The PDK used here is IHP SG13G2 with a modified .lib file: the timing, capacitance and power values were changed, while the .lef, .gds and wire RC files are unchanged. All results below are for the modified .lib, and differ from what the original PDK gives.

$ cat src/rtl/avmm_rr_arbiter_pkg.sv
// Shared types and helpers for the round-robin Avalon-MM arbiter.
// Requester ids are sized for the largest supported requester count (16).
package avmm_arb_pkg;
   localparam int MAX_REQ = 16;
   localparam int ID_W    = $clog2(MAX_REQ);

   typedef struct packed {
      logic            valid;
      logic [ID_W-1:0] id;
   } rd_tag_t;

   function automatic logic [ID_W-1:0] onehot_to_idx(input logic [MAX_REQ-1:0] oh);
      logic [ID_W-1:0] idx;
      idx = '0;
      for (int i = 0; i < MAX_REQ; i++)
         if (oh[i]) idx = idx | ID_W'(i);
      return idx;
   endfunction
endpackage

$ cat src/rtl/avmm_rr_arbiter_if.sv
// Requester-side and master-side bus bundle of the arbiter.
// master = arbiter view, slave = requesters plus downstream memory.
interface avmm_rr_arbiter_if #(
   parameter int NUM_REQ = 4,
   parameter int ADDR_W  = 64,
   parameter int DATA_W  = 64
);
   localparam int BE_W = DATA_W / 8;

   logic [NUM_REQ-1:0][ADDR_W-1:0] req_address;
   logic [NUM_REQ-1:0][BE_W-1:0]   req_byteenable;
   logic [NUM_REQ-1:0]             req_read;
   logic [NUM_REQ-1:0]             req_write;
   logic [NUM_REQ-1:0][DATA_W-1:0] req_writedata;
   logic [NUM_REQ-1:0]             req_waitrequest;
   logic [DATA_W-1:0]              req_readdata;
   logic [NUM_REQ-1:0]             req_readdatavalid;

   logic [ADDR_W-1:0]              avmm_0_rw_address;
   logic [BE_W-1:0]                avmm_0_rw_byteenable;
   logic                           avmm_0_rw_read;
   logic                           avmm_0_rw_write;
   logic [DATA_W-1:0]              avmm_0_rw_writedata;
   logic [DATA_W-1:0]              avmm_0_rw_readdata;

   modport master (
      input  req_address, req_byteenable, req_read, req_write, req_writedata,
             avmm_0_rw_readdata,
      output req_waitrequest, req_readdata, req_readdatavalid,
             avmm_0_rw_address, avmm_0_rw_byteenable, avmm_0_rw_read,
             avmm_0_rw_write, avmm_0_rw_writedata
   );

   modport slave (
      output req_address, req_byteenable, req_read, req_write, req_writedata,
             avmm_0_rw_readdata,
      input  req_waitrequest, req_readdata, req_readdatavalid,
             avmm_0_rw_address, avmm_0_rw_byteenable, avmm_0_rw_read,
             avmm_0_rw_write, avmm_0_rw_writedata
   );
endinterface

$ cat src/rtl/avmm_rr_arbiter_rr_arbiter.sv
// Combinational round-robin pick: search starts just above ptr_i and wraps.
// The caller owns the pointer register.
module rr_arbiter
   import avmm_arb_pkg::*;
#(
   parameter int NUM_REQ = 4
) (
   input  logic [NUM_REQ-1:0] req_i,
   input  logic [ID_W-1:0]    ptr_i,
   output logic [NUM_REQ-1:0] grant_o,
   output logic [ID_W-1:0]    winner_o,
   output logic               any_grant_o
);
   logic found;

   // First pass covers indices above the pointer, second pass the wrap-around.
   always_comb begin
      grant_o = '0;
      found   = 1'b0;
      for (int i = 0; i < NUM_REQ; i++) begin
         if (!found && req_i[i] && (ID_W'(i) > ptr_i)) begin
            grant_o[i] = 1'b1;
            found      = 1'b1;
         end
      end
      for (int i = 0; i < NUM_REQ; i++) begin
         if (!found && req_i[i]) begin
            grant_o[i] = 1'b1;
            found      = 1'b1;
         end
      end
   end

   assign winner_o    = onehot_to_idx(MAX_REQ'(grant_o));
   assign any_grant_o = found;
endmodule

$ cat src/rtl/avmm_rr_arbiter.sv
// Shares one Avalon-MM rw master among NUM_REQ requesters, round-robin,
// registered command outputs, fixed-latency read return routed by a tag pipe.
module avmm_rr_arbiter
   import avmm_arb_pkg::*;
#(
   parameter int NUM_REQ      = 4,
   parameter int ADDR_W       = 64,
   parameter int DATA_W       = 64,
   parameter int READ_LATENCY = 2
) (
   input  logic               clock,
   input  logic               reset,
   avmm_rr_arbiter_if.master  bus,
   output logic               arb_error
);
   localparam int BE_W = DATA_W / 8;

   logic [NUM_REQ-1:0] active, grant;
   logic [ID_W-1:0]    winner;
   logic               any_grant;

   logic [ADDR_W-1:0]  mux_addr;
   logic [BE_W-1:0]    mux_be;
   logic [DATA_W-1:0]  mux_wdata;
   logic               mux_read, mux_write;

   logic [ID_W-1:0]    ptr_q, ptr_d;
   logic [ADDR_W-1:0]  addr_q;
   logic [BE_W-1:0]    be_q;
   logic [DATA_W-1:0]  wdata_q;
   logic               read_q, write_q;
   logic               err_q, err_d;
   rd_tag_t            tag_d;
   rd_tag_t [READ_LATENCY:0] tag_q;

   assign active = bus.req_read | bus.req_write;

   rr_arbiter #(.NUM_REQ(NUM_REQ)) u_rr (
      .req_i       (active),
      .ptr_i       (ptr_q),
      .grant_o     (grant),
      .winner_o    (winner),
      .any_grant_o (any_grant)
   );

   always_comb begin
      mux_addr  = '0;
      mux_be    = '0;
      mux_wdata = '0;
      for (int i = 0; i < NUM_REQ; i++) begin
         if (grant[i]) begin
            mux_addr  = bus.req_address[i];
            mux_be    = bus.req_byteenable[i];
            mux_wdata = bus.req_writedata[i];
         end
      end
   end

   // read & write together is illegal; the read wins.
   assign mux_read  = |(grant & bus.req_read);
   assign mux_write = |(grant & bus.req_write) & ~mux_read;

   assign ptr_d     = any_grant ? winner : ptr_q;
   assign err_d     = err_q | (|(bus.req_read & bus.req_write));
   assign tag_d     = '{valid: any_grant & mux_read, id: winner};

   assign bus.req_waitrequest = reset ? '0 : (active & ~grant);

   always_ff @(posedge clock) begin
      if (reset) begin
         ptr_q   <= ID_W'(NUM_REQ - 1);
         addr_q  <= '0;
         be_q    <= '0;
         wdata_q <= '0;
         read_q  <= 1'b0;
         write_q <= 1'b0;
         err_q   <= 1'b0;
         tag_q   <= '0;
      end else begin
         ptr_q   <= ptr_d;
         read_q  <= any_grant & mux_read;
         write_q <= any_grant & mux_write;
         err_q   <= err_d;
         if (any_grant) begin
            addr_q  <= mux_addr;
            be_q    <= mux_be;
            wdata_q <= mux_wdata;
         end
         // Entry k is visible k+1 cycles after the grant; the last one lines up with readdata.
         tag_q[0] <= tag_d;
         for (int k = 1; k <= READ_LATENCY; k++) tag_q[k] <= tag_q[k-1];
      end
   end

   always_comb begin
      bus.req_readdatavalid = '0;
      for (int i = 0; i < NUM_REQ; i++)
         bus.req_readdatavalid[i] = tag_q[READ_LATENCY].valid &&
                                    (tag_q[READ_LATENCY].id == ID_W'(i));
   end

   assign bus.req_readdata         = tag_q[READ_LATENCY].valid ? bus.avmm_0_rw_readdata : '0;
   assign bus.avmm_0_rw_address    = addr_q;
   assign bus.avmm_0_rw_byteenable = be_q;
   assign bus.avmm_0_rw_read       = read_q;
   assign bus.avmm_0_rw_write      = write_q;
   assign bus.avmm_0_rw_writedata  = wdata_q;
   assign arb_error                = err_q;
endmodule
$ cat src/flat_wrapper.sv
// flat-port wrapper written by rule: the top's interface ports become plain ports
module avmm_rr_arbiter_flat import avmm_arb_pkg::*;
#(
   parameter int NUM_REQ      = 4,
   parameter int ADDR_W       = 64,
   parameter int DATA_W       = 64,
   parameter int READ_LATENCY = 2
)
  (clock, reset, arb_error, bus_req_address, bus_req_byteenable, bus_req_read, bus_req_write, bus_req_writedata, bus_avmm_0_rw_readdata, bus_req_waitrequest, bus_req_readdata, bus_req_readdatavalid, bus_avmm_0_rw_address, bus_avmm_0_rw_byteenable, bus_avmm_0_rw_read, bus_avmm_0_rw_write, bus_avmm_0_rw_writedata);
  avmm_rr_arbiter_if #(.NUM_REQ(NUM_REQ), .ADDR_W(ADDR_W), .DATA_W(DATA_W)) bus_i ();
  input  logic clock;
  input  logic reset;
  output logic arb_error;
  input wire logic [$bits(bus_i.req_address)-1:0] bus_req_address;
  input wire logic [$bits(bus_i.req_byteenable)-1:0] bus_req_byteenable;
  input wire logic [$bits(bus_i.req_read)-1:0] bus_req_read;
  input wire logic [$bits(bus_i.req_write)-1:0] bus_req_write;
  input wire logic [$bits(bus_i.req_writedata)-1:0] bus_req_writedata;
  input wire logic [$bits(bus_i.avmm_0_rw_readdata)-1:0] bus_avmm_0_rw_readdata;
  output wire logic [$bits(bus_i.req_waitrequest)-1:0] bus_req_waitrequest;
  output wire logic [$bits(bus_i.req_readdata)-1:0] bus_req_readdata;
  output wire logic [$bits(bus_i.req_readdatavalid)-1:0] bus_req_readdatavalid;
  output wire logic [$bits(bus_i.avmm_0_rw_address)-1:0] bus_avmm_0_rw_address;
  output wire logic [$bits(bus_i.avmm_0_rw_byteenable)-1:0] bus_avmm_0_rw_byteenable;
  output wire logic [$bits(bus_i.avmm_0_rw_read)-1:0] bus_avmm_0_rw_read;
  output wire logic [$bits(bus_i.avmm_0_rw_write)-1:0] bus_avmm_0_rw_write;
  output wire logic [$bits(bus_i.avmm_0_rw_writedata)-1:0] bus_avmm_0_rw_writedata;
  assign bus_i.req_address = bus_req_address;
  assign bus_i.req_byteenable = bus_req_byteenable;
  assign bus_i.req_read = bus_req_read;
  assign bus_i.req_write = bus_req_write;
  assign bus_i.req_writedata = bus_req_writedata;
  assign bus_i.avmm_0_rw_readdata = bus_avmm_0_rw_readdata;
  assign bus_req_waitrequest = bus_i.req_waitrequest;
  assign bus_req_readdata = bus_i.req_readdata;
  assign bus_req_readdatavalid = bus_i.req_readdatavalid;
  assign bus_avmm_0_rw_address = bus_i.avmm_0_rw_address;
  assign bus_avmm_0_rw_byteenable = bus_i.avmm_0_rw_byteenable;
  assign bus_avmm_0_rw_read = bus_i.avmm_0_rw_read;
  assign bus_avmm_0_rw_write = bus_i.avmm_0_rw_write;
  assign bus_avmm_0_rw_writedata = bus_i.avmm_0_rw_writedata;
  avmm_rr_arbiter #(.NUM_REQ(NUM_REQ), .ADDR_W(ADDR_W), .DATA_W(DATA_W), .READ_LATENCY(READ_LATENCY)) u_core (.clock(clock), .reset(reset), .bus(bus_i), .arb_error(arb_error));
endmodule
$ cat config.mk
export PLATFORM = ihp-sg13g2
export DESIGN_NAME = avmm_rr_arbiter_flat
export DESIGN_NICKNAME = d
export VERILOG_FILES = /design/src/rtl/avmm_rr_arbiter_pkg.sv /design/src/rtl/avmm_rr_arbiter_if.sv /design/src/rtl/avmm_rr_arbiter_rr_arbiter.sv /design/src/rtl/avmm_rr_arbiter.sv /design/src/flat_wrapper.sv
export SDC_FILE = /design/constraint.sdc
export NUM_CORES = 1
export LEC_CHECK = 0
export BUFFER_PORTS_ARGS = -buffer_cell sg13g2_buf_2
export CAP_MARGIN = 20
export CORE_AREA = 24 24 261 264
export CTS_CLUSTER_SIZE = 4
export DETAILED_ROUTE_END_ITERATION = 10
export DIE_AREA = 0 0 285 288
export LIB_FILES = /design/modified/sg13g2_stdcell_typ_1p20V_25C.lib
export SETUP_SLACK_MARGIN = 0.05
export SLEW_MARGIN = 20
export SYNTH_ARGS = -nofsm -noshare
export SYNTH_HDL_FRONTEND = slang
export SYNTH_SLANG_ARGS = --single-unit
$ cat constraint.sdc
create_clock -name clock -period 1.3 [get_ports clock]
set_input_delay 0.26 -clock clock [delete_from_list [all_inputs] [get_ports clock]]
set_output_delay 0.26 -clock clock [all_outputs]
set_load 0.005 [all_outputs]
$ cat ihp-sg13g2_excerpts/config.mk
# From ihp-sg13g2/config.mk (excerpt)
# A value set with ?= is a default, which the design's own settings replace.
export DONT_USE_CELLS += \
sg13g2_lgcp_1 \
sg13g2_sighold \
sg13g2_slgcp_1 \
sg13g2_dfrbp_2
export IO_PLACER_V ?= Metal2
export IO_PLACER_H ?= Metal3
export MIN_ROUTING_LAYER    ?= Metal2
export MAX_ROUTING_LAYER    ?= Metal5
$ cat ihp-sg13g2_excerpts/tech.lef
# From ihp-sg13g2/lef/sg13g2_tech.lef (excerpt)
LAYER Metal2
  TYPE ROUTING ;
  DIRECTION VERTICAL ;
  PITCH 0.48 ;
  WIDTH 0.20 ;
END Metal2
LAYER Metal3
  TYPE ROUTING ;
  DIRECTION HORIZONTAL ;
  PITCH 0.42 ;
  WIDTH 0.20 ;
END Metal3
LAYER Metal4
  TYPE ROUTING ;
  DIRECTION VERTICAL ;
  PITCH 0.48 ;
  WIDTH 0.20 ;
END Metal4
LAYER Metal5
  TYPE ROUTING ;
  DIRECTION HORIZONTAL ;
  PITCH 0.42 ;
  WIDTH 0.20 ;
END Metal5
# From ihp-sg13g2/lef/sg13g2_stdcell.lef (excerpt)
SITE CoreSite
  CLASS CORE ;
  SIZE 0.48 BY 3.78 ;
END CoreSite
$ cat ihp-sg13g2_excerpts/setRC.tcl
# From ihp-sg13g2/setRC.tcl (excerpt)
# Resistance in kohm and capacitance in pF, per um of wire. Final timing uses extracted values instead.
set_layer_rc -layer Metal2 -resistance 2.53519E-03 -capacitance 1.69121E-04
set_layer_rc -layer Metal3 -resistance 1.54329E-03 -capacitance 1.82832E-04
set_layer_rc -layer Metal4 -resistance 6.31424E-04 -capacitance 1.66454E-04
set_layer_rc -layer Metal5 -resistance 6.84051E-04 -capacitance 8.57431E-05
set_wire_rc -signal -resistance 2.07259E-03 -capacitance 1.73072E-04
set_wire_rc -clock -resistance 2.48603E-03 -capacitance 1.44812E-04
$ cat ihp-sg13g2_excerpts/modified/cells.lib
/* modified .lib: these are not the original PDK's values */
/* An excerpt, not the whole library; the values are the modified ones that the flow read. It holds,
   for a selection of cell families, the type with the most total area after synthesis (run 1). It
   also covers part of the worst setup path after synthesis (run 1). Delay tables are given for some
   arcs of that path, cut to the rows and columns near its slews and loads. Where several tables fit
   an arc's edges, the slowest sets its delay; tables that set no delay on this path are left out.
   The other tables are samples, cut to their first index points. Everything else is left out. */
/* /design/modified/sg13g2_stdcell_typ_1p20V_25C.lib (modified) */
library (sg13g2_stdcell_typ_1p20V_25C) {
  delay_model : table_lookup;
  capacitive_load_unit (1,pf);
  leakage_power_unit : "1pW";
  time_unit : "1ns";
  voltage_unit : "1V";
  nom_voltage : 1.2;
  power_lut_template (POWER_7x7ds1) {
    variable_1 : input_transition_time;
    variable_2 : total_output_net_capacitance;
  }
  lu_table_template (TIMING_DELAY_7x7ds1) {
    variable_1 : input_net_transition;
    variable_2 : total_output_net_capacitance;
  }
  power_lut_template (passive_POWER_7x1ds1) {
    variable_1 : input_transition_time;
  }
  cell (sg13g2_a221oi_1) {
    area : 14.5152;
    cell_leakage_power : 108.921;
    pin (Y) {
      direction : "output";
      function : "!((A1*A2)+(B1*B2)+C1)";
      timing () {
        related_pin : "A2";
        timing_sense : negative_unate;
        timing_type : combinational;
        when : "(A1 * !B1 * !B2 * !C1)";
        cell_fall (TIMING_DELAY_7x7ds1) {
          index_1 ("0.0186, 0.0966, 0.174");
          index_2 ("0.001, 0.0234");
          values ( \
            "0.0309135, 0.0869764", \
            "0.0495003, 0.10789", \
            "0.0627614, 0.126602" \
          );
        }
      }
      internal_power () {
        related_pin : "C1";
        rise_power (POWER_7x7ds1) {
          index_1 ("0.0186, 0.0966, 0.174");
          index_2 ("0.001, 0.0234");
          values ( \
            "0.00383201, 0.0041533", \
            "0.00368468, 0.00390757", \
            "0.00382308, 0.00391266" \
          );
        }
      }
    }
    pin (A1) {
      direction : "input";
      capacitance : 0.00278856;
      rise_capacitance : 0.00276477;
      fall_capacitance : 0.00281234;
    }
    pin (A2) {
      direction : "input";
      capacitance : 0.00282232;
      rise_capacitance : 0.00286771;
      fall_capacitance : 0.00277694;
    }
    pin (B1) {
      direction : "input";
      capacitance : 0.00274906;
      rise_capacitance : 0.00274124;
      fall_capacitance : 0.00275688;
    }
    pin (B2) {
      direction : "input";
      capacitance : 0.00283935;
      rise_capacitance : 0.00290013;
      fall_capacitance : 0.00277858;
    }
    pin (C1) {
      direction : "input";
      capacitance : 0.00268455;
      rise_capacitance : 0.00275737;
      fall_capacitance : 0.00261172;
    }
  }
  cell (sg13g2_and2_1) {
    area : 9.072;
    cell_leakage_power : 119.721;
    pin (X) {
      direction : "output";
      function : "(A*B)";
      timing () {
        related_pin : "B";
        timing_sense : positive_unate;
        timing_type : combinational;
        cell_rise (TIMING_DELAY_7x7ds1) {
          index_1 ("0.0186, 0.0966, 0.174");
          index_2 ("0.001, 0.0234, 0.039");
          values ( \
            "0.0467705, 0.0922066, 0.120976", \
            "0.0671761, 0.113133, 0.14194", \
            "0.0810876, 0.127835, 0.156679" \
          );
        }
      }
    }
    pin (A) {
      direction : "input";
      capacitance : 0.00292394;
      rise_capacitance : 0.00292603;
      fall_capacitance : 0.00292185;
    }
    pin (B) {
      direction : "input";
      capacitance : 0.00291654;
      rise_capacitance : 0.00297792;
      fall_capacitance : 0.00285515;
    }
  }
  cell (sg13g2_buf_16) {
    area : 45.36;
    cell_leakage_power : 858.942;
    pin (X) {
      direction : "output";
      function : "A";
      timing () {
        related_pin : "A";
        timing_sense : positive_unate;
        timing_type : combinational;
        cell_rise (TIMING_DELAY_7x7ds1) {
          index_1 ("0.0186, 0.0966, 0.174");
          index_2 ("0.001, 0.3744, 0.624");
          values ( \
            "0.0436563, 0.101355, 0.135722", \
            "0.0730158, 0.131645, 0.16594", \
            "0.0920603, 0.152262, 0.186405" \
          );
        }
      }
    }
    pin (A) {
      direction : "input";
      capacitance : 0.0175614;
      rise_capacitance : 0.0178559;
      fall_capacitance : 0.0172669;
    }
  }
  cell (sg13g2_dfrbpq_1) {
    area : 48.9888;
    cell_leakage_power : 377.782;
    pin (Q) {
      direction : "output";
      function : "IQ";
      timing () {
        related_pin : "CLK";
        timing_sense : non_unate;
        timing_type : rising_edge;
        cell_rise (TIMING_DELAY_7x7ds1) {
          index_1 ("0.0186, 0.0966");
          index_2 ("0.001, 0.0234, 0.039");
          values ( \
            "0.101603, 0.144011, 0.172167", \
            "0.126024, 0.168806, 0.197037" \
          );
        }
      }
    }
    pin (CLK) {
      direction : "input";
      capacitance : 0.00243732;
      rise_capacitance : 0.00261303;
      fall_capacitance : 0.00223232;
      internal_power () {
        rise_power (passive_POWER_7x1ds1) {
          index_1 ("0.0186, 0.0966");
          values ( \
            "0.0100526, 0.00970106" \
          );
        }
      }
    }
    pin (D) {
      direction : "input";
      capacitance : 0.00124927;
      rise_capacitance : 0.00124039;
      fall_capacitance : 0.00125815;
    }
    pin (RESET_B) {
      direction : "input";
      capacitance : 0.00447626;
      rise_capacitance : 0.004485;
      fall_capacitance : 0.00446897;
    }
    ff (IQ,IQN) {
      clear : "RESET_B'";
      clocked_on : "CLK";
      next_state : "D";
    }
  }
  cell (sg13g2_inv_1) {
    area : 5.4432;
    cell_leakage_power : 32.1316;
    pin (Y) {
      direction : "output";
      function : "!(A)";
      timing () {
        related_pin : "A";
        timing_sense : negative_unate;
        timing_type : combinational;
        cell_rise (TIMING_DELAY_7x7ds1) {
          index_1 ("0.0186, 0.0966");
          index_2 ("0.001, 0.0234, 0.039");
          values ( \
            "0.0152179, 0.0628237, 0.0948214", \
            "0.0294767, 0.0942605, 0.127533" \
          );
        }
      }
      internal_power () {
        related_pin : "A";
        rise_power (POWER_7x7ds1) {
          index_1 ("0.0186, 0.0966");
          index_2 ("0.001, 0.0234, 0.039");
          values ( \
            "0.00177649, 0.00228446, 0.00227748", \
            "0.00177597, 0.00200169, 0.00209139" \
          );
        }
      }
    }
    pin (A) {
      direction : "input";
      capacitance : 0.0031542;
      rise_capacitance : 0.00321112;
      fall_capacitance : 0.00309728;
    }
  }
  cell (sg13g2_nand2b_1) {
    area : 9.072;
    cell_leakage_power : 59.1643;
    pin (Y) {
      direction : "output";
      function : "!(!A_N*B)";
      timing () {
        related_pin : "A_N";
        timing_sense : positive_unate;
        timing_type : combinational;
        cell_rise (TIMING_DELAY_7x7ds1) {
          index_1 ("0.0186, 0.0966, 0.174");
          index_2 ("0.001, 0.0234, 0.039");
          values ( \
            "0.0276076, 0.0623084, 0.0853745", \
            "0.0452838, 0.0802871, 0.103452", \
            "0.0564318, 0.0917552, 0.114884" \
          );
        }
      }
    }
    pin (A_N) {
      direction : "input";
      capacitance : 0.00183859;
      rise_capacitance : 0.00186312;
      fall_capacitance : 0.00181405;
    }
    pin (B) {
      direction : "input";
      capacitance : 0.0024808;
      rise_capacitance : 0.00257784;
      fall_capacitance : 0.00238377;
    }
  }
  cell (sg13g2_nor2_1) {
    area : 7.2576;
    cell_leakage_power : 53.9003;
    pin (Y) {
      direction : "output";
      function : "!(A+B)";
      timing () {
        related_pin : "A";
        timing_sense : negative_unate;
        timing_type : combinational;
        cell_rise (TIMING_DELAY_7x7ds1) {
          index_1 ("0.0186, 0.0966");
          index_2 ("0.001, 0.0234, 0.039");
          values ( \
            "0.0360752, 0.148709, 0.225919", \
            "0.0564251, 0.175474, 0.252944" \
          );
        }
      }
    }
    pin (A) {
      direction : "input";
      capacitance : 0.0026758;
      rise_capacitance : 0.00265072;
      fall_capacitance : 0.00270088;
    }
    pin (B) {
      direction : "input";
      capacitance : 0.00256877;
      rise_capacitance : 0.00263364;
      fall_capacitance : 0.0025039;
    }
  }
  cell (sg13g2_o21ai_1) {
    area : 9.072;
    cell_leakage_power : 51.9224;
    pin (Y) {
      direction : "output";
      function : "!((A1+A2)*B1)";
      timing () {
        related_pin : "A1";
        timing_sense : negative_unate;
        timing_type : combinational;
        cell_rise (TIMING_DELAY_7x7ds1) {
          index_1 ("0.0186, 0.0966, 0.174");
          index_2 ("0.001, 0.0234, 0.039");
          values ( \
            "0.0534732, 0.178902, 0.264787", \
            "0.0762786, 0.204826, 0.290938", \
            "0.0911072, 0.227012, 0.313439" \
          );
        }
      }
    }
    pin (A1) {
      direction : "input";
      capacitance : 0.00367499;
      rise_capacitance : 0.00377596;
      fall_capacitance : 0.00357402;
    }
    pin (A2) {
      direction : "input";
      capacitance : 0.00364125;
      rise_capacitance : 0.00384502;
      fall_capacitance : 0.00343749;
    }
    pin (B1) {
      direction : "input";
      capacitance : 0.0034985;
      rise_capacitance : 0.00359659;
      fall_capacitance : 0.00340041;
    }
  }
  cell (sg13g2_or2_1) {
    area : 9.072;
    cell_leakage_power : 97.6607;
    pin (X) {
      direction : "output";
      function : "(A+B)";
    }
    pin (A) {
      direction : "input";
      capacitance : 0.00237;
      rise_capacitance : 0.00236093;
      fall_capacitance : 0.00237906;
    }
    pin (B) {
      direction : "input";
      capacitance : 0.00220524;
      rise_capacitance : 0.002255;
      fall_capacitance : 0.00215546;
    }
  }
  cell (sg13g2_or4_1) {
    area : 14.5152;
    pin (X) {
      direction : "output";
      function : "(A+B+C+D)";
      timing () {
        related_pin : "A";
        timing_sense : positive_unate;
        timing_type : combinational;
        cell_fall (TIMING_DELAY_7x7ds1) {
          index_1 ("0.0186, 0.0966");
          index_2 ("0.001, 0.0234");
          values ( \
            "0.14347, 0.210435", \
            "0.163633, 0.230581" \
          );
        }
      }
    }
    pin (A) {
      direction : "input";
      capacitance : 0.00248434;
      rise_capacitance : 0.00249698;
      fall_capacitance : 0.00247169;
    }
    pin (B) {
      direction : "input";
      capacitance : 0.00239726;
      rise_capacitance : 0.00243096;
      fall_capacitance : 0.00236358;
    }
    pin (C) {
      direction : "input";
      capacitance : 0.00236581;
      rise_capacitance : 0.00241476;
      fall_capacitance : 0.00231688;
    }
    pin (D) {
      direction : "input";
      capacitance : 0.002287;
      rise_capacitance : 0.00238711;
      fall_capacitance : 0.00218689;
    }
  }
  cell (sg13g2_tiehi) {
    area : 7.2576;
    cell_leakage_power : 37.743;
    pin (L_HI) {
      direction : "output";
      function : "1";
    }
  }
}
(results with the modified .lib)
# [After elaboration in Yosys (flattened, before gate mapping)]
# Cells that the tools add are included.
[classes] n_lt_le_gt_ge=3 n_eq_ne=3 n_bitwise=11 muxes=30 reduce_logical=23
[ops] operator="two-way mux 64 bit" n=9
[ops] operator="two-way mux 8 bit" n=4
[ops] operator="AND 4 bit" n=4
[ops] operator="two-way mux 1 bit" n=14
[ops] operator="logical AND 1 bit" n=13
[ops] operator="OR reduction 4 bit" n=3
[ops] operator="== test 4 x 2 -> 1 bit (second input constant)" n=2
[ops] operator="> comparator 2 x 4 -> 1 bit (first input constant)" n=2
[ops] operator="zero test 1 bit" n=6
[ops] operator="== test 4 x 1 -> 1 bit (second input constant)" n=1
[ops] operator="> comparator 1 x 4 -> 1 bit (first input constant)" n=1
[ops] operator="zero test 4 bit" n=1
[ops] operator="two-way mux 2 bit" n=2
[ops] operator="two-way mux 4 bit" n=1
[ops] operator="NOT 4 bit" n=1
[ops] operator="OR 4 bit" n=1
[ops] operator="AND 1 bit" n=3
[ops] operator="NOT 1 bit" n=1
[ops] operator="OR 1 bit" n=1
[word_totals] ff_bits=157 inputBits=618

# [Depth between registers and ports, before layout]
# Gate-level depths: netlist (run 1).
[depth] word_depth=28 ltp_mapped=10 mapped_depth_nobuf=6

# [Modules after synthesis]
# A second synthesis (run 1) with hierarchy kept.
[unflattened] hier_cells=1288 area_unflattened_um2=19506.7
[by_module_without_submodules] mod="avmm_rr_arbiter" seq_area_each_um2=7691.2 area_per_inst_um2=19174.7 cells_each=1251 instances=1
[by_module_without_submodules] mod="rr_arbiter" seq_area_each_um2=0.0 area_per_inst_um2=332.0 cells_each=37 instances=1

# [Worst setup path after synthesis (run 1)]
# OpenSTA, ideal clock, no wires.
[synth_path] path_kind="input port to flip-flop" start="input port bus_req_read[0]" end="register u_core.addr_q[0] (netlist: u_core.bus.avmm_0_rw_address[0])" stages=9 setup_ps=81 t_required_ps=1219 arrival_time_ps=952 setup_slack_ps=267 cell_sequence="or4_1 -> o21ai_1 -> and2_2 -> and2_1 -> buf_8 -> buf_16 -> buf_16 -> a221oi_1 -> a221oi_1"
[synth_via] elab_chain_len=13
[synth_lines] item="start: declaration" line="flat_wrapper.sv:16" source="input wire logic [$bits(bus_i.req_read)-1:0] bus_req_read;"
[synth_lines] item="OR 4 bit (*)" line="avmm_rr_arbiter.sv:36" source="assign active = bus.req_read | bus.req_write;"
[synth_lines] item="logical AND 1 bit (*)" line="avmm_rr_arbiter_rr_arbiter.sv:27" source="if (!found && req_i[i]) begin"
[synth_lines] item="two-way mux 1 bit" line="avmm_rr_arbiter_rr_arbiter.sv:27"
[synth_lines] item="zero test 1 bit" line="avmm_rr_arbiter_rr_arbiter.sv:27"
[synth_lines] item="logical AND 1 bit" line="avmm_rr_arbiter_rr_arbiter.sv:27"
[synth_lines] item="two-way mux 1 bit" line="avmm_rr_arbiter_rr_arbiter.sv:27"
[synth_lines] item="zero test 1 bit" line="avmm_rr_arbiter_rr_arbiter.sv:27"
[synth_lines] item="logical AND 1 bit" line="avmm_rr_arbiter_rr_arbiter.sv:27"
[synth_lines] item="two-way mux 1 bit" line="avmm_rr_arbiter_rr_arbiter.sv:27"
[synth_lines] item="zero test 1 bit" line="avmm_rr_arbiter_rr_arbiter.sv:27"
[synth_lines] item="logical AND 1 bit" line="avmm_rr_arbiter_rr_arbiter.sv:27"
[synth_lines] item="two-way mux 1 bit" line="avmm_rr_arbiter_rr_arbiter.sv:27"
[synth_lines] item="two-way mux 64 bit" line="avmm_rr_arbiter.sv:51" source="if (grant[i]) begin"
[synth_lines] item="end signal: assignment" line="avmm_rr_arbiter.sv:85" source="addr_q <= mux_addr;"
[synth_lines] item="end: declaration" line="avmm_rr_arbiter.sv:28" source="logic [ADDR_W-1:0] addr_q;"
# Mark *: on every way between the ends. The rest lies on a longest branch, timed or not.
# A chain may end at the register's enable or synchronous reset.

# [Worst setup path after layout (run 1)]
[layout_path] start="input port bus_req_read[0]" end="register u_core.addr_q[35] (netlist: u_core.bus.avmm_0_rw_address[35])"
# Same word-level chain as after synthesis.

# [The excerpt's cells in the synthesized netlist (run 1)]
[synth_cells_by_type] cell="dfrbpq_1" n=149 area_um2=7299.3
[synth_cells_by_type] cell="a221oi_1" n=276 area_um2=4006.2
[synth_cells_by_type] cell="inv_1" n=140 area_um2=762.0
[synth_cells_by_type] cell="and2_1" n=69 area_um2=626.0
[synth_cells_by_type] cell="buf_16" n=11 area_um2=499.0
[synth_cells_by_type] cell="nor2_1" n=14 area_um2=101.6
[synth_cells_by_type] cell="nand2b_1" n=4 area_um2=36.3
[synth_cells_by_type] cell="o21ai_1" n=4 area_um2=36.3
[synth_cells_by_type] cell="or2_1" n=3 area_um2=27.2
[synth_cells_by_type] cell="or4_1" n=1 area_um2=14.5
[synth_cells_by_type] cell="tiehi" n=1 area_um2=7.3
[synth_cells_by_type] cell="types not in the excerpt (14)" n=277 area_um2=2959.5
[synth_cells_by_type] cell="total" n=949 area_um2=16375.1

# [Worst setup path after synthesis (run 1), arc by arc]
# OpenSTA, ideal clock, no wires.
[synth_path_start] path_kind="input port to flip-flop" port_arrival_ns=0.2600
[synth_arcs] cell="or4_1" pins="A to X" edge_in_out="fall to fall" input_transition_ns=0.0000 output_load_pF=0.0098 arc_delay_ns=0.1650
[synth_arcs] cell="o21ai_1" pins="A1 to Y" edge_in_out="fall to rise" input_transition_ns=0.0491 output_load_pF=0.0059 arc_delay_ns=0.0902
[synth_arcs] cell="and2_2" pins="B to X" edge_in_out="rise to rise" input_transition_ns=0.0777 output_load_pF=0.0086 arc_delay_ns=0.0824
[synth_arcs] cell="and2_1" pins="B to X" edge_in_out="rise to rise" input_transition_ns=0.0247 output_load_pF=0.0090 arc_delay_ns=0.0646
[synth_arcs] cell="buf_8" pins="A to X" edge_in_out="rise to rise" input_transition_ns=0.0330 output_load_pF=0.0323 arc_delay_ns=0.0586
[synth_arcs] cell="buf_16" pins="A to X" edge_in_out="rise to rise" input_transition_ns=0.0235 output_load_pF=0.1786 arc_delay_ns=0.0730
[synth_arcs] cell="buf_16" pins="A to X" edge_in_out="rise to rise" input_transition_ns=0.0451 output_load_pF=0.0287 arc_delay_ns=0.0579
[synth_arcs] cell="a221oi_1" pins="A2 to Y" edge_in_out="rise to fall" input_transition_ns=0.0174 output_load_pF=0.0028 arc_delay_ns=0.0351
[synth_arcs] cell="a221oi_1" pins="B2 to Y" edge_in_out="fall to rise" input_transition_ns=0.0355 output_load_pF=0.0012 arc_delay_ns=0.0648
[synth_capture] arrival_time_ns=0.9516 t_required_ns=1.2188 setup_slack_ns=0.2672

(results with the modified .lib)
==> results of run 1 <==
cells in the mapped netlist, drive strengths merged:
master	instances	share of area (%)
a21oi	5	0.28
a221oi	276	24
a22oi	139	9.2
and2	70	3.9
and3	3	0.23
buf	120	10
dfrbpq	149	45
inv	140	4.7
nand2	4	0.18
nand2b	4	0.22
nand3	1	0.055
nor2	15	0.69
nor2b	7	0.41
nor3	7	0.39
o21ai	4	0.22
or2	3	0.17
or4	1	0.089
tiehi	1	0.044
logic make-up after synthesis:
logic type | after synthesis | synth area share (%)
other | 1 | 0.0443
buffers and inverters | 260 | 14.9
and+or+nand+nor | 115 | 6.32
DFF | 149 | 44.6
AOI/OAI and AO/OA | 424 | 34.2
layout make-up:
class	count	area (um2)	area share, %
Multi-Input combinational cell	539	6640	24.4
Tie cell	149	1080	3.98
Inverter	140	762	2.80
Timing Repair Buffer	1045	9790	36.0
Sequential cell	149	7300	26.9
Clock buffer	60	1600	5.90
worst paths after layout:
check | start | end | slack [ps] | depth (start not counted)
min | bus_req_writedata[87] | u_core.bus.avmm_0_rw_writedata[23] | 100 | 3
max | bus_req_read[0] | u_core.bus.avmm_0_rw_address[35] | 200 | 10
max reg2reg | u_core.ptr_q[1] | u_core.bus.avmm_0_rw_writedata[51] | 330 | 8
min reg2reg | u_core.tag_q[1] | u_core.tag_q[6] | 170 | 1
where the power goes:
part,total (uW),internal (uW),switching [uW]
logic,4110,2030,2070
registers,6850,6560,286
clock network,5090,3420,1670
worst max-delay path, delay by kind of cell:
family | cells | cell delay, ps
AOI/OAI and AO/OA | 2 | 110
buffers and inverters | 6 | 570
and+or+nand+nor | 2 | 330
layer usage:
| layer | vias up | track usage, % | routed length (um) |
|---|---|---|---|
| Metal1 | 6010 | - | - |
| Metal2 | 5896 | 29.2 | 40200 |
| Metal3 | 450 | 20.2 | 37300 |
| Metal4 | 7 | 0.416 | 3290 |
| Metal5 | - | 0 | 69 |
per-stage QoR:
step | hold WS, ps | TNS (ps)
finish | 103 | 0
global route | 52.1 | 0
CTS | 36.8 | 0
detailed placement | 171 | -1060
global placement | 170 | 0
floorplan | 169 | 0
flip-flops by register name (all words and copies together), names as in the netlist:
signal                           flops
u_core.bus.avmm_0_rw_writedata      64
u_core.ptr_q                         2
u_core.bus.avmm_0_rw_byteenable      8
u_core.bus.avmm_0_rw_read            1
u_core.bus.avmm_0_rw_address        64
u_core.arb_error                     1
u_core.bus.avmm_0_rw_write           1
u_core.tag_q                         8
==> flow_summary_export.csv, run 1 <==
group,metric,value,unit
cts,clk_pin_slew,20,ps
placement,dpl.cell_count,2022,
cts,clockBufferDepth,3,
route,route.detailed.drc,0,
pwr,p_total,16000,uW
worst_setup_path,worstPathRequired,1490,ps
job,max-cap-violations,0,
min_path,min_path_type,"in -> reg",
floorplan,coreArea,55500,um2
global_route,grt_usage,12.3,%
worst_setup_path,worstPathArrival,1300,ps
cells_and_area,design_area,27200,um2
worst_setup_path,slowest_delay,180,ps
timing,fmax,907,MHz
timing,hold_viol_final,0,
placement,port_buffers,828,
cells_and_area,drive_above_1_share,47.0,%
floorplan,die_h,288,um
synth,yosysSeqAreaShare,44.6,%
cells_and_area,final_common_cell,"buf_2",
worst_setup_path,crit_path_end_kind,"flip-flop",
cells_and_area,layout_common_cells,"buf_2, a221oi_1, dfrbpq_1, tiehi, inv_1",
placement,place_ws,-97.0,ps
worst_setup_path,crit_path_cell_trace,"buf_2 -> or4_1 -> nor3_1 -> buf_2 -> buf_8 -> buf_8 -> buf_1 -> buf_1 -> a221oi_1 -> a221oi_1",
timing,worst_slew_pin_slew,148,ps
floorplan,die_w,285,um
worst_setup_path,critPathLaunchType,"input pin",
global_route,grt_max_degree,17,
synth,yosysUniqueCellTypes,25,
pwr,vdd_ir_drop_max,12.9,mV
worst_setup_path,worst-setup-path-type,"in -> reg",
cells_and_area,fin_util,49.0,%
timing,final-setup-viol-count,0,
route,wire_per_inst,38.8,um
timing,drv_fanout,1,
cells_and_area,nets,2691,
global_route,antenna_found_initial,0,
global_route,overflow,0,
status,status,"finished, violations left",
route,ant_nets,0,
placement,gp_congestion,0.667,
global_route,grt_pass1_wl,110000,um
cts,clk_latency,290,ps
timing,fin_ws,197,ps
route,dr.first_iter.drc_count,1207,
placement,dpl_cell_area,25600,um2
floorplan,rows,62,
timing,slew-limit-headroom,94.1,%
placement,post-dp-hpwl,70800,um
global_route,grt_pass1_vias,12800,
synth,yosys_warnings,1,
cts,ctsResizeCount,0,
cells_and_area,fin_cells,2082,
timing,skew,12.2,ps
route,vias_per_cell,5.94,
cts,cts_buffers,49,
synth,ys_ff_latch,149,
floorplan,start_util,29.5,%
route,finalWirelength,80800,um
timing,slew_violations,0,
cts,cts-root-buf,"buf_8",
timing,rsz0062_at_grt,"false",
cells_and_area,n_antenna_cell,0,
worst_setup_path,crit_slowest_cell,"or4_1",
synth,netlist_area,16400,um2
worst_setup_path,cp_max_fo,8,
timing,finalCriticalPeriod,1100,ps
cells_and_area,fill_cells,3288,
floorplan,pin_count,829,
timing,post-route-period-util,84.8,%
status,violations,"fanout limit",
cts,cts.sinks,149,
cells_and_area,areaGrowthSynthToFinish,65.9,%
pwr,power_density,591,nW/um2
cts,cts_tree,"built",
floorplan,die-area,82100,um2
cts,postCtsHoldBufs,0,
cts,htree_num_levels,5,
route,dr_total_vias,12400,
cts,cts_setup_buffers,0,
pwr,leakagePower,1.28,uW
synth,synth_area_per_cell,17.3,um2
route,drtPass1Iterations,5,
synth,syn_inst,949,
floorplan,tap-cell-count,0,
Power figures use the tool's default switching activity.
==> run 2: changes to the inputs <==
CORE_AREA = 24 24 259 262   (was 24 24 261 264)
DIE_AREA = 0 0 283 286   (was 0 0 285 288)
clock period = 0.94 ns   (was 1.3 ns; I/O delays follow)
(results with the modified .lib)
==> flow_summary_export.csv, run 2 (synthesized netlist as in run 1, its figures left out) <==
group,metric,value,unit
global_route,grt_pass1_vias,13000,
global_route,antenna_found_initial,0,
worst_setup_path,cp_max_fo,4,
cts,cts-root-buf,"buf_8",
cts,htree_num_levels,5,
cts,clockBufferDepth,3,
floorplan,die-area,80900,um2
placement,post-dp-hpwl,70800,um
global_route,grt_pass1_wl,111000,um
route,vias_per_cell,5.90,
worst_setup_path,worstPathRequired,750,ps
timing,worst_slew_pin_slew,144,ps
cells_and_area,fill_cells,3034,
placement,dpl_cell_area,27000,um2
route,wl_metal3,38800,um
timing,post-route-period-util,107,%
cts,cts_buffers,49,
worst_setup_path,timing.rr.start,"u_core.ptr_q[0]",
pwr,pwr-share-seq,39.9,%
job,max-cap-violations,0,
timing,fmax,995,MHz
cts,clk_pin_slew,20,ps
pwr,pwr-share-comb,30.2,%
worst_setup_path,cpLargestDelayFamily,"buffers and inverters",
cells_and_area,fin_util,55.4,%
cts,clk_latency,290,ps
timing,final-setup-viol-count,21,
floorplan,start_util,29.8,%
pwr,vdd_ir_drop_max,21.1,mV
min_path,hold_depth,3,
pwr,p_int,17800,uW
status,status,"finished, violations left",
worst_setup_path,cp.buffers_inverters,3,
timing,whs,38.8,ps
timing,drv_fanout,1,
timing,skew,5.68,ps
global_route,grt_usage,12.6,%
worst_setup_path,worst-setup-path-type,"reg -> out",
floorplan,rows,62,
cells_and_area,n_antenna_cell,0,
cts,cts_tree,"built",
route,dr.first_iter.drc_count,1256,
status,violations,"fanout limit, setup timing",
cells_and_area,nets,2813,
cells_and_area,final_common_cell,"buf_2",
timing,slew_violations,0,
placement,place_ws,-356,ps
min_path,min_path_type,"in -> reg",
worst_setup_path,crit_path_end_kind,"primary output",
global_route,grt_max_degree,17,
timing,slew-limit-headroom,94.3,%
timing,finalCriticalPeriod,1000,ps
route,route.detailed.drc,0,
worst_setup_path,slowest_delay,130,ps
timing,hold_viol_final,0,
route,wl_metal2,39500,um
worst_setup_path,r2r_setup_slack,-30,ps
pwr,sw_frac_of_total,25.3,%
route,wire_per_inst,37.7,um
placement,port_buffers,828,
worst_setup_path,crit_slowest_cell,"dfrbpq_2",
cells_and_area,design_area,30500,um2
worst_setup_path,worstPathArrival,820,ps
worst_setup_path,critPathLaunchType,"flip-flop",
pwr,p_total,23800,uW
floorplan,die_w,283,um
route,ant_nets,0,
min_path,min-delay-start,"bus_req_writedata[113]",
placement,gp_congestion,0.690,
global_route,overflow,0,
timing,rsz0062_at_grt,"true",
worst_setup_path,r2r.worst_path.cells,12,
floorplan,pin_count,829,
worst_setup_path,cpMostUsedCell,"buf_2",
route,drtPass1Iterations,5,
cells_and_area,areaGrowthSynthToFinish,85.9,%
worst_setup_path,timing.rr.end,"u_core.bus.avmm_0_rw_writedata[16]",
cells_and_area,layout_common_cells,"buf_2, a221oi_1, tiehi",
cells_and_area,drive_above_1_share,50.5,%
floorplan,tap-cell-count,0,
pwr,power_density,781,nW/um2
route,dr_total_vias,13000,
floorplan,die_h,286,um
cts,cts.sinks,149,
pwr,p_clk_share,29.9,%
pwr,leakagePower,1.19,uW
route,finalWirelength,83100,um
route,wl_metal4,4640,um
floorplan,coreArea,55000,um2
pwr,p_sw,6010,uW
min_path,whs_endpoint,"u_core.bus.avmm_0_rw_writedata[49]",
worst_setup_path,crit_path_cell_trace,"buf_2 -> and2_1 -> buf_1 -> a22oi_1 -> nand2b_1 -> nor3_2 -> buf_2",
timing,fin_ws,-64.7,ps
-- run 2: cell types whose count changed in the layout (fill, tap and decap cells not counted), sizes merged --
cell and change:
buf +115, dlygate4sd3 +7
-- run 2: worst max path at each step --
stage                           startpoint                                  to  slack, ps  cells past startpoint
after floorplan           bus_req_write[1]     u_core.bus.avmm_0_rw_address[1]        -10                      9
after detailed placement  bus_req_write[1]    u_core.bus.avmm_0_rw_address[26]       -360                     11
after CTS                  u_core.ptr_q[0]              bus_req_waitrequest[1]        -70                      7
final                      u_core.ptr_q[1]              bus_req_waitrequest[1]        -60                      7
after global placement     bus_req_read[0]  u_core.bus.avmm_0_rw_writedata[15]       -190                     11
after global routing       u_core.ptr_q[0]              bus_req_waitrequest[1]       -140                      7
-- run 2: through the flow --
step	std cells	setup TNS, ps
2_1_floorplan	1097	-611
4_1_cts	2193	-248
6_report	2204	-417
5_1_grt	2204	-5950
3_3_place_gp	2098	-22940
3_5_place_dp	2099	-28480
-- run 2: worst min-delay path, cell delays in order --
cell	delay, ps
buf_2	40
a22oi_1	30
a221oi_1	30
-- run 2: final cells by class --
| cell class | instances | area (um2) | share of cell area (%) |
|---|---|---|---|
| Clock buffer | 60 | 1600 | 5.27 |
| Inverter | 140 | 767 | 2.52 |
| Multi-Input combinational cell | 539 | 6700 | 22.0 |
| Sequential cell | 149 | 7300 | 24.0 |
| Tie cell | 149 | 1080 | 3.55 |
| Timing Repair Buffer | 1167 | 13000 | 42.7 |
-- run 2: layer usage --
layer	share of wire (%)	GRT usage (%)
Metal3	47	21.5
Metal5	0.15	0.0465
Metal4	5.6	0.474
Metal2	48	29.3
-- run 2: repair_timing --
action	CTS	global route
resized for setup	101	54
hold buffers	3	4
setup buffers	31	14
endpoints found under the setup margin	103	210
pin swaps	52	105
hold endpoints to repair	3	4
-- run 2: power by group through the flow --
| stage | clock [uW] | combinational (uW) | sequential, uW |
|---|---|---|---|
| floorplan | 0 | 2960 | 9420 |
| global placement | 0 | 6130 | 9490 |
| detailed placement | 0 | 6230 | 9520 |
| CTS | 7190 | 6770 | 9490 |
| global route | 7560 | 7690 | 9570 |
| finish | 7110 | 7190 | 9480 |
==> run 3: changes to the inputs <==
ABC_AREA = 1   (was default)
BUFFER_PORTS_ARGS = -buffer_cell sg13g2_buf_4   (was -buffer_cell sg13g2_buf_2)
CORE_AREA = 24 24 257 260   (was 24 24 259 262)
DIE_AREA = 0 0 281 284   (was 0 0 283 286)
PLACE_DENSITY = 0.8   (was default)
clock period = 1.27 ns   (was 0.94 ns; I/O delays follow)
(results with the modified .lib)
==> flow_summary_export.csv, run 3 <==
group,metric,value,unit
cells_and_area,nets,3920,
worst_setup_path,crit_path_end_kind,"primary output",
status,status,"finished, violations left",
pwr,sw_frac_of_total,27.5,%
synth,yosysSeqAreaShare,29.0,%
worst_setup_path,timing.critical_path.to,"bus_req_readdata[28]",
worst_setup_path,crit_start,"u_core.tag_q[14]",
cells_and_area,drive_above_1_share,38.2,%
worst_setup_path,worstPathRequired,1020,ps
synth,netlist_top_cells_area,"dfrbpq_1, nand3_1, nand2_1",
floorplan,start_util,46.9,%
cts,cts_tree,"built",
worst_setup_path,r2r_setup_slack,230,ps
cts,clockBufferDepth,3,
cells_and_area,areaGrowthSynthToFinish,57.2,%
timing,drv_fanout,1,
synth,synth_top_area_share,29.0,%
cts,clk_pin_slew,20,ps
route,dr.first_iter.drc_count,1465,
cts,htree_num_levels,5,
worst_setup_path,crit_slowest_cell,"dfrbpq_1",
worst_setup_path,timing.rr.start,"u_core.ptr_q[1]",
pwr,p_int,14000,uW
floorplan,tap-cell-count,0,
synth,synth-xor-area-share,0,%
route,dr_total_vias,18000,
synth,synth.most_common_cell,"nand3_1",
cts,clk_latency,280,ps
worst_setup_path,cpMostUsedCell,"buf_1",
global_route,grt_pass1_wl,145000,um
worst_setup_path,slowest_delay,160,ps
synth,synth_simple_gate_area_share,49.0,%
synth,ys_ff_latch,149,
synth,muxShareOfSynthArea,0,%
floorplan,rows,61,
worst_setup_path,worstPathArrival,880,ps
synth,synth_area_leader_cell,"dfrbpq_1",
timing,hold_viol_final,0,
floorplan,die-area,79800,um2
timing,final-setup-viol-count,0,
cells_and_area,layout_common_cells,"buf_4, nand3_1, inv_1",
cells_and_area,n_antenna_cell,0,
worst_setup_path,cp_max_fo,8,
synth,synthFlopType,"dfrbpq_1",
route,drtPass1Iterations,6,
timing,slew_violations,0,
global_route,grt_pass1_vias,17400,
timing,rsz0062_at_grt,"false",
floorplan,coreArea,53700,um2
placement,port_buffers,828,
cts,cts_setup_buffers,0,
floorplan,pin_count,829,
global_route,overflow,0,
cts,cts-root-buf,"buf_8",
timing,skew,6.27,ps
worst_setup_path,critPathLaunchType,"flip-flop",
min_path,min_path_type,"in -> reg",
timing,post-route-period-util,89.4,%
timing,fin_ws,134,ps
worst_setup_path,crit_path_cell_trace,"buf_1 -> buf_1 -> nand2_1 -> inv_1 -> buf_4",
cts,cts_buffers,49,
pwr,p_clk_share,26.9,%
cts,postCtsHoldBufs,0,
route,wire_per_inst,31.4,um
timing,finalCriticalPeriod,1140,ps
route,vias_per_cell,5.44,
synth,yosys_warnings,1,
pwr,power_density,486,nW/um2
global_route,antenna_found_initial,0,
synth,syn_inst,2169,
synth,synth_area_per_cell,11.6,um2
status,violations,"fanout limit",
floorplan,die_w,281,um
synth,synth-compound-area-share,0.367,%
cts,ctsResizeCount,0,
placement,post-dp-hpwl,92900,um
timing,worst_slew_pin_slew,192,ps
synth,yosysUniqueCellTypes,25,
route,ant_nets,0,
worst_setup_path,worst-setup-path-type,"reg -> out",
cells_and_area,fill_cells,2655,
pwr,pwr-share-seq,36.8,%
timing,whs,88.7,ps
pwr,p_sw,5290,uW
synth,synth_comb_area_leader,"simple AND/OR/NAND/NOR gates",
global_route,grt_max_degree,17,
worst_setup_path,timing.rr.end,"u_core.bus.avmm_0_rw_address[26]",
placement,gp_congestion,0.694,
timing,slew-limit-headroom,92.4,%
pwr,pwr-share-comb,36.3,%
worst_setup_path,r2r.worst_path.cells,13,
timing,fmax,881,MHz
cells_and_area,final_common_cell,"buf_4",
placement,place_ws,-69.0,ps
job,max-cap-violations,0,
global_route,grt_usage,16.5,%
floorplan,die_h,284,um
route,route.detailed.drc,0,
pwr,vdd_ir_drop_max,9.58,mV
synth,netlist_area,25200,um2
route,finalWirelength,104000,um
pwr,leakagePower,0.758,uW
cts,cts.sinks,149,
synth,ys_top_cells_by_count,"nand3_1, inv_1, nand2_1, dfrbpq_1, nand2_2",
-- run 3: changes by cell type in the layout (fill, tap and decap cells not counted), moves of 148 or more --
cell / delta
nand2_1: +352
nand3_1: +685
a221oi_1: -275
inv_1: +290
nand2_2: +148
buf_4: +828
buf_2: -860
-- run 3: routing by layer --
metal   routed length, um  vias to the layer above  GRT usage [%]
Metal1                  -                     8875              -
Metal2              51800                     8249           40.9
Metal3              45200                      862           25.7
Metal4               6810                       18           1.15
Metal5                161                        -              0
-- run 3: cell families (layout without fill, tap and decap cells) --
family / after synthesis / in the layout
flops: 149 / 149
compound gates: 9 / 9
simple gates: 1340 / 1340
buf+inv: 670 / 1664
other cells: 1 / 149
-- run 3: how the worst min path moves through the flow --
stage / start / end / slack [ps] / cells past startpoint
after CTS: reset / u_core.bus.avmm_0_rw_read / 80 / 2
final: reset / u_core.bus.avmm_0_rw_read / 90 / 2
after floorplan: u_core.tag_q[5] / u_core.tag_q[10] / 150 / 2
after global placement: u_core.tag_q[0] / u_core.tag_q[5] / 150 / 2
after detailed placement: u_core.tag_q[0] / u_core.tag_q[5] / 150 / 2
after global routing: reset / u_core.arb_error / 80 / 2
-- run 3: power by group through the flow --
stage,clock [uW],combinational [uW],sequential [uW]
after detailed placement,0,6900,7120
final,5180,6990,7090
after global placement,0,6770,7100
after floorplan,0,3850,7020
after global routing,5470,7570,7150
after CTS,5230,6940,7090
-- run 3: area by class of cell --
cell class | instances | area [um2] | area share (%)
inverters | 502 | 2880 | 7.27
multi-input cells | 1349 | 12400 | 31.4
clock buffers | 60 | 1600 | 4.05
repair buffers | 1102 | 14300 | 36.1
flip-flops and latches | 149 | 7300 | 18.4
tie cells | 149 | 1080 | 2.73
-- run 3: worst max-delay path, delay by kind of cell, from the launching register on --
family        cells  cell delay, ps
flops             1             160
buf+inv           4             360
simple gates      1              70
-- run 3: metrics by stage --
stage | util, % | TNS (ps) | power (uW) | cell area [um2] | instances
after global routing | 73.8 | 0 | 20200 | 39600 | 3311
after CTS | 73.8 | 0 | 19300 | 39600 | 3311
after global placement | 70.8 | 0 | 13900 | 38000 | 3249
after floorplan | - | 0 | 10900 | 26300 | 2317
final | 73.8 | 0 | 19300 | 39600 | 3311
after detailed placement | 70.8 | -1310 | 14000 | 38000 | 3251
